**src/rtl/branch_cond_unit_pkg.sv**
```systemverilog
// Shared definitions for the branch condition unit: condition codes, FSM
// state encoding and the condition evaluator.
package branch_pkg;

  localparam logic [2:0] COND_NE = 3'b000;
  localparam logic [2:0] COND_EQ = 3'b001;
  localparam logic [2:0] COND_GT = 3'b010;
  localparam logic [2:0] COND_LT = 3'b011;
  localparam logic [2:0] COND_GE = 3'b100;
  localparam logic [2:0] COND_LE = 3'b101;
  localparam logic [2:0] COND_OV = 3'b110;
  localparam logic [2:0] COND_UN = 3'b111;

  typedef enum logic {
    ST_IDLE = 1'b0,
    ST_WAIT = 1'b1
  } state_e;

  function automatic logic cond_eval(input logic [2:0] cond, input logic v,
                                     input logic z, input logic n);
    logic taken;
    taken = 1'b0;
    case (cond)
      COND_NE: taken = ~z;
      COND_EQ: taken = z;
      COND_GT: taken = ~z & ~n;
      COND_LT: taken = n;
      COND_GE: taken = z | ~n;
      COND_LE: taken = z | n;
      COND_OV: taken = v;
      default: taken = 1'b1;
    endcase
    return taken;
  endfunction

endpackage

```
**src/rtl/branch_cond_unit_if.sv**
```systemverilog
// Branch request / resolution bus of the branch condition unit, including the
// flag inputs, pending-writer status and the FSM state for debug.
interface branch_cond_unit_if #(parameter int PEND_W = 2);
  import branch_pkg::*;

  // Handshake: a branch transfers on a rising clk edge where br_valid and
  // br_ready are both high; br_valid and br_cond stay stable until then.
  logic              br_valid;
  logic [2:0]        br_cond;
  logic              br_ready;
  logic              flag_wr_issue;
  logic              flag_wr_done;
  logic              ovfl;
  logic              zero;
  logic              sign;
  logic              res_valid;
  logic              res_taken;
  logic [PEND_W-1:0] pend_cnt;
  logic              pend_err;
  state_e            state_dbg;

  modport master (
    output br_valid, br_cond, flag_wr_issue, flag_wr_done, ovfl, zero, sign,
    input  br_ready, res_valid, res_taken, pend_cnt, pend_err, state_dbg
  );

  modport slave (
    input  br_valid, br_cond, flag_wr_issue, flag_wr_done, ovfl, zero, sign,
    output br_ready, res_valid, res_taken, pend_cnt, pend_err, state_dbg
  );
endinterface

```
**src/rtl/branch_cond_unit_flag_pend_counter.sv**
```systemverilog
// Saturating up/down count of in-flight flag writers with a sticky error on
// overflow or underflow attempts.
module flag_pend_counter #(
  parameter int PEND_W = 2
) (
  input  logic              clk,
  input  logic              rst,
  input  logic              issue,
  input  logic              done,
  output logic [PEND_W-1:0] cnt,
  output logic              err,
  output logic              is_zero,
  output logic              is_one
);
  localparam logic [PEND_W-1:0] CNT_MAX = '1;
  localparam logic [PEND_W-1:0] CNT_ONE = PEND_W'(1);

  always_ff @(posedge clk or negedge rst) begin
    if (!rst) begin
      cnt <= '0;
      err <= 1'b0;
    end else begin
      case ({issue, done})
        2'b10: begin
          if (cnt == CNT_MAX) err <= 1'b1;
          else                cnt <= cnt + CNT_ONE;
        end
        2'b01: begin
          if (cnt == '0) err <= 1'b1;
          else           cnt <= cnt - CNT_ONE;
        end
        default: ;
      endcase
    end
  end

  assign is_zero = (cnt == '0);
  assign is_one  = (cnt == CNT_ONE);

endmodule

```
**src/rtl/branch_cond_unit.sv**
```systemverilog
// Resolves decoded branch conditions, holding flag-dependent branches until
// their flags are final. FLAG_BYPASS_EN allows resolving in the commit cycle.
module branch_cond_unit
  import branch_pkg::*;
#(
  parameter int PEND_W = 2
) (
  input  logic               clk,
  input  logic               rst,
  branch_cond_unit_if.slave  bif
);
`ifdef FLAG_BYPASS_EN
  localparam bit BYPASS = 1'b1;
`else
  localparam bit BYPASS = 1'b0;
`endif

  state_e     state, state_nxt;
  logic [2:0] cond_q, cond_nxt;
  logic [2:0] eval_cond;
  logic       eval;
  logic       is_zero, is_one;
  logic       safe_acc, safe_wait;

  flag_pend_counter #(.PEND_W(PEND_W)) u_pend (
    .clk     (clk),
    .rst     (rst),
    .issue   (bif.flag_wr_issue),
    .done    (bif.flag_wr_done),
    .cnt     (bif.pend_cnt),
    .err     (bif.pend_err),
    .is_zero (is_zero),
    .is_one  (is_one)
  );

  // An issue in the acceptance cycle is younger than the branch. While
  // waiting, an issue alongside the last commit keeps a writer outstanding.
  assign safe_acc  = is_zero | (BYPASS & is_one & bif.flag_wr_done);
  assign safe_wait = is_zero | (BYPASS & is_one & bif.flag_wr_done & ~bif.flag_wr_issue);

  always_ff @(posedge clk or negedge rst) begin
    if (!rst) begin
      state  <= ST_IDLE;
      cond_q <= COND_NE;
    end else begin
      state  <= state_nxt;
      cond_q <= cond_nxt;
    end
  end

  always_comb begin
    state_nxt = state;
    cond_nxt  = cond_q;
    eval      = 1'b0;
    eval_cond = cond_q;
    case (state)
      ST_IDLE: begin
        if (bif.br_valid) begin
          if (bif.br_cond == COND_UN || safe_acc) begin
            eval      = 1'b1;
            eval_cond = bif.br_cond;
          end else begin
            state_nxt = ST_WAIT;
            cond_nxt  = bif.br_cond;
          end
        end
      end
      ST_WAIT: begin
        if (safe_wait) begin
          eval      = 1'b1;
          state_nxt = ST_IDLE;
        end
      end
      default: state_nxt = ST_IDLE;
    endcase
  end

  always_ff @(posedge clk or negedge rst) begin
    if (!rst) begin
      bif.res_valid <= 1'b0;
      bif.res_taken <= 1'b0;
    end else begin
      bif.res_valid <= eval;
      if (eval) bif.res_taken <= cond_eval(eval_cond, bif.ovfl, bif.zero, bif.sign);
    end
  end

  assign bif.br_ready  = (state == ST_IDLE);
  assign bif.state_dbg = state;

endmodule

```
**src/flat_wrapper.sv**
```systemverilog
// flat-port wrapper written by rule: the top's interface ports become plain ports
module branch_cond_unit_flat import branch_pkg::*;
#(
  parameter int PEND_W = 2
)
  (clk, rst, bif_br_valid, bif_br_cond, bif_flag_wr_issue, bif_flag_wr_done, bif_ovfl, bif_zero, bif_sign, bif_br_ready, bif_res_valid, bif_res_taken, bif_pend_cnt, bif_pend_err, bif_state_dbg);
  branch_cond_unit_if #(.PEND_W(PEND_W)) bif_i ();
  input  logic clk;
  input  logic rst;
  input wire logic [$bits(bif_i.br_valid)-1:0] bif_br_valid;
  input wire logic [$bits(bif_i.br_cond)-1:0] bif_br_cond;
  input wire logic [$bits(bif_i.flag_wr_issue)-1:0] bif_flag_wr_issue;
  input wire logic [$bits(bif_i.flag_wr_done)-1:0] bif_flag_wr_done;
  input wire logic [$bits(bif_i.ovfl)-1:0] bif_ovfl;
  input wire logic [$bits(bif_i.zero)-1:0] bif_zero;
  input wire logic [$bits(bif_i.sign)-1:0] bif_sign;
  output wire logic [$bits(bif_i.br_ready)-1:0] bif_br_ready;
  output wire logic [$bits(bif_i.res_valid)-1:0] bif_res_valid;
  output wire logic [$bits(bif_i.res_taken)-1:0] bif_res_taken;
  output wire logic [$bits(bif_i.pend_cnt)-1:0] bif_pend_cnt;
  output wire logic [$bits(bif_i.pend_err)-1:0] bif_pend_err;
  output wire logic [$bits(bif_i.state_dbg)-1:0] bif_state_dbg;
  assign bif_i.br_valid = bif_br_valid;
  assign bif_i.br_cond = bif_br_cond;
  assign bif_i.flag_wr_issue = bif_flag_wr_issue;
  assign bif_i.flag_wr_done = bif_flag_wr_done;
  assign bif_i.ovfl = bif_ovfl;
  assign bif_i.zero = bif_zero;
  assign bif_i.sign = bif_sign;
  assign bif_br_ready = bif_i.br_ready;
  assign bif_res_valid = bif_i.res_valid;
  assign bif_res_taken = bif_i.res_taken;
  assign bif_pend_cnt = bif_i.pend_cnt;
  assign bif_pend_err = bif_i.pend_err;
  assign bif_state_dbg = bif_i.state_dbg;
  branch_cond_unit #(.PEND_W(PEND_W)) u_core (.clk(clk), .rst(rst), .bif(bif_i));
endmodule
```
**config.mk**
```make
export PLATFORM = ihp-sg13g2
export DESIGN_NAME = branch_cond_unit_flat
export DESIGN_NICKNAME = d
export VERILOG_FILES = /design/src/rtl/branch_cond_unit_pkg.sv /design/src/rtl/branch_cond_unit_if.sv /design/src/rtl/branch_cond_unit_flag_pend_counter.sv /design/src/rtl/branch_cond_unit.sv /design/src/flat_wrapper.sv
export SDC_FILE = /design/constraint.sdc
export NUM_CORES = 1
export LEC_CHECK = 0
export BUFFER_PORTS_ARGS = -buffer_cell sg13g2_buf_2
export CAP_MARGIN = 25
export CORE_AREA = 18 18 81 84
export DETAILED_ROUTE_END_ITERATION = 6
export DIE_AREA = 0 0 99 102
export GPL_TIMING_DRIVEN = 0
export PLACE_DENSITY = 0.55
export REMOVE_ABC_BUFFERS = 1
export SETUP_SLACK_MARGIN = 0.02
export SYNTH_ARGS = -nofsm -noshare
export SYNTH_HDL_FRONTEND = slang
export SYNTH_SLANG_ARGS = --single-unit
```
**constraint.sdc**
```tcl
create_clock -name clk -period 1.4 [get_ports clk]
set_input_delay 0.14 -clock clk [delete_from_list [all_inputs] [get_ports clk]]
set_output_delay 0.14 -clock clk [all_outputs]
set_load 0.1 [all_outputs]
```
==> reports/results.tsv <==
stage	metric	value	unit
status	result of the run	completed	
floorplan	num rows	17	
floorplan	Die W	99	um
floorplan	I/O pin total	18	
clock_tree	CTS H-tree depth	1	
clock_tree	root cell of the clock tree	sg13g2_buf_2	
place	weighted congestion at the end of routability-driven global placement	0.479	
grt	pin count of the biggest net entering global routing	9	
detailed_routing	number of remaining DRC errors	0	
place	pre-CTS setup slack	0.218	ns
power	proportion of power drawn by the clock network	7.8	%
detailed_routing	Wirelength per Cell	22.2	um
worst_setup_path	Crit. End Element	flip-flop	
grt	wire length of the first global-routing pass	3340	um
finish	Sequential cell area	441	um^2
worst_setup_path	worst endpoint data arrival time	1.17	ns
synth	predominant post-synthesis flop cell	sg13g2_dfrbpq_1	
clock_tree	clock input transition at the sequential cells of the worst setup and hold paths	0.05	ns
power	internal power of the cells	0.719	mW
power	relative contribution of sequential cells to total power	42.4	%
power	combinational group share of total power	49.8	%
timing	final worst path period need	1.16	ns
synth	leading post-synthesis cells by instance count	sg13g2_o21ai_1, sg13g2_a21oi_1, sg13g2_dfrbpq_1	
timing	smallest setup slack after layout	0.242	ns
synth	flip-flop and latch count after synthesis	9	
finish	Nets	103	
detailed_routing	routed via count	538	
synth	portion of the post-synthesis area used by sequential elements	43.4	%
floorplan	chip height	102	um
clock_tree	total CTS buffers	3	
worst_setup_path	top fanout value on the critical path	7	
finish	Area growth, synth to finish	18.4	%
worst_setup_path	WP data required	1.42	ns
power	net switching share of the total power	44.7	%
place	Port-buffer cells	17	
finish	Filler Cells Inserted	284	
timing	Fin. Hold Viols	0	
power	Peak VDD IR	0.00834	V
floorplan	die footprint	10100	um^2
timing	Max Clock Freq	864	MHz
finish	fraction of final layout cells with drive strength greater than 1	25.3	%
worst_setup_path	family with the most delay on the worst path	compound AO/OA/AOI/OAI gates	
worst_setup_path	Register-to-Register Setup Slack	0.24	ns
place	post-detailed-placement half-perimeter wirelength	1600	um
timing	tightest slew margin relative to the limit	91.0	%
grt	global-route usage over all layers	3.04	%
finish	number of antenna repair diodes	0	
worst_setup_path	kind of start point of the critical path	flip-flop	
detailed_routing	number of search-and-repair iterations in the first detailed-routing pass	4	
timing	RSZ-0062 raised after global routing	no	
place	cell area after placement	1160	um^2
clock_tree	TritonCTS Sinks	9	
run	Max-Cap Viols	0	
grt	total congestion overflow after global routing	0	
worst_setup_path	Buf/Inv on CP	0	
timing	pins over their fanout limit	0	
finish	design area	1200	um^2
grt	vias in the first global route	570	
floorplan	area inside the core boundary	4010	um^2
clock_tree	Resized cells post-CTS	0	
synth	Post-Syn Area per Cell	14.7	um^2
detailed_routing	detailed-route wire length	2020	um
clock_tree	insertion delay of the later-clocked pin in the worst-skew pair	0.16	ns
finish	Cell Count, Final, Fillers Out	91	
worst_setup_path	largest incremental delay on the critical path	0.24	ns
timing	crit share post-route	82.7	%
timing	count of pins over their slew limit	0	
worst_setup_path	critical path's slowest cell	sg13g2_dfrbpq_1	
synth	Synthesis Warnings	1	
power	power density over cell area	1080	nW/um^2
synth	cell type with the highest aggregate area in the netlist	sg13g2_dfrbpq_1	
worst_setup_path	class of the most critical setup path	reg2reg	
timing	Least-Margin Pin Slew	0.227	ns
hold_path	classification of the worst-slack hold path	in2async	
finish	multi-input logic area	533	um^2
synth	Synth area leaders	sg13g2_dfrbpq_1, sg13g2_o21ai_1, sg13g2_a21oi_1	
clock_tree	clock buffer depth	2	
floorplan	starting utilization of the core area	25.3	%
detailed_routing	number of DRC markers after the initial detailed-route iteration	25	
worst_setup_path	cells along the critical path	or2_1, a21oi_1, a21oi_2, mux2_1, nand2_1, a221oi_1	
timing	worst-case clock skew	0.00394	ns
synth	Distinct cells, synth	20	
synth	Gate Count Post-Synth	69	
clock_tree	TritonCTS clock tree	done	
detailed_routing	antenna-violating nets left	0	
power	static power due to leakage	179	nW
clock_tree	Post-CTS Hold Fix Bufs	0	
detailed_routing	post-detailed-route via-to-cell ratio	5.91	
synth	most common cell in the netlist	sg13g2_o21ai_1	
clock_tree	post-CTS repair timing setup buffer count	0	
grt	antenna violations before repair	0	
timing	number of setup violations in the final report	0	
synth	fraction of post-synthesis cell area in the top cell type by area	43.4	%
place	DP Cell Count	86	
synth	cell area after synthesis	1020	um^2
power	switching power	0.582	mW
timing	Hold Worst Slack	0.146	ns
floorplan	number of tap cells inserted	0	
-- cells by family after synthesis --
kind of cell | synth area share (%)
buf+inv | 4.11
mux | 7.14
compound gates | 24.8
flops | 43.4
simple gates | 20.5
-- power groups by stage --
stage | clock (mW) | sequential, mW | combinational, mW
after floorplan | 0 | 0.777 | 0.288
after global placement | 0 | 0.557 | 0.645
after detailed placement | 0 | 0.559 | 0.647
after CTS | 0.104 | 0.553 | 0.649
after global routing | 0.114 | 0.563 | 0.705
final | 0.101 | 0.552 | 0.648
-- layout make-up --
type	instances	share of cell area, %
multi-input combinational	54	44.3
sequential	9	36.7
timing repair buffer	19	14.0
clock buffer	3	2.26
inverter	5	2.26
clock inverter	1	0.452
-- sequential cells by signal (all words and copies together) (netlist names) --
register,count
u_core.bif.res_taken,1
u_core.bif.res_valid,1
u_core.bif.state_dbg,1
u_core.cond_q,3
u_core.u_pend.cnt,2
u_core.u_pend.err,1
-- placed cells by master, fill, tap and decap left out, drive strengths merged --
master and count:
a21o 1, a21oi 11, a221oi 1, a22oi 1, and2 1, buf 22, dfrbpq 9, inv 6
mux2 4, nand2 8, nand2b 3, nand3 3, nor2 3, nor2b 3, o21ai 12, or2 2
or3 1
-- per-stage QoR --
step | TNS, ns | power, mW | utilization [%]
after CTS | 0 | 1.31 | 29.8
after global placement | 0 | 1.20 | 28.8
after floorplan | -0.139 | 1.06 | -
after detailed placement | 0 | 1.21 | 29.0
final | 0 | 1.30 | 30.0
after global routing | 0 | 1.38 | 30.0
-- path summary, 6_finish.rpt --
kind | from | endpoint | cells past startpoint
setup / recovery | u_core.u_pend.cnt[1] | u_core.bif.res_taken | 6
hold / removal | rst | u_core.u_pend.cnt[1] | 1
setup reg to reg | u_core.u_pend.cnt[1] | u_core.bif.res_taken | 6
hold reg to reg | u_core.u_pend.err | u_core.u_pend.err | 2
max in group asynchronous | rst | u_core.bif.res_valid | 2
min in group clk | bif_br_cond[2] | u_core.cond_q[2] | 2
-- routing by layer --
metal,up-vias,part of all wire [%],wire length [um],track usage (%)
Metal1,291,-,-,-
Metal2,241,49,987,7.57
Metal3,6,50,1010,4.83
Metal4,0,0.74,15,0
Metal5,-,0,0,0
Power figures use the tool's default switching activity.
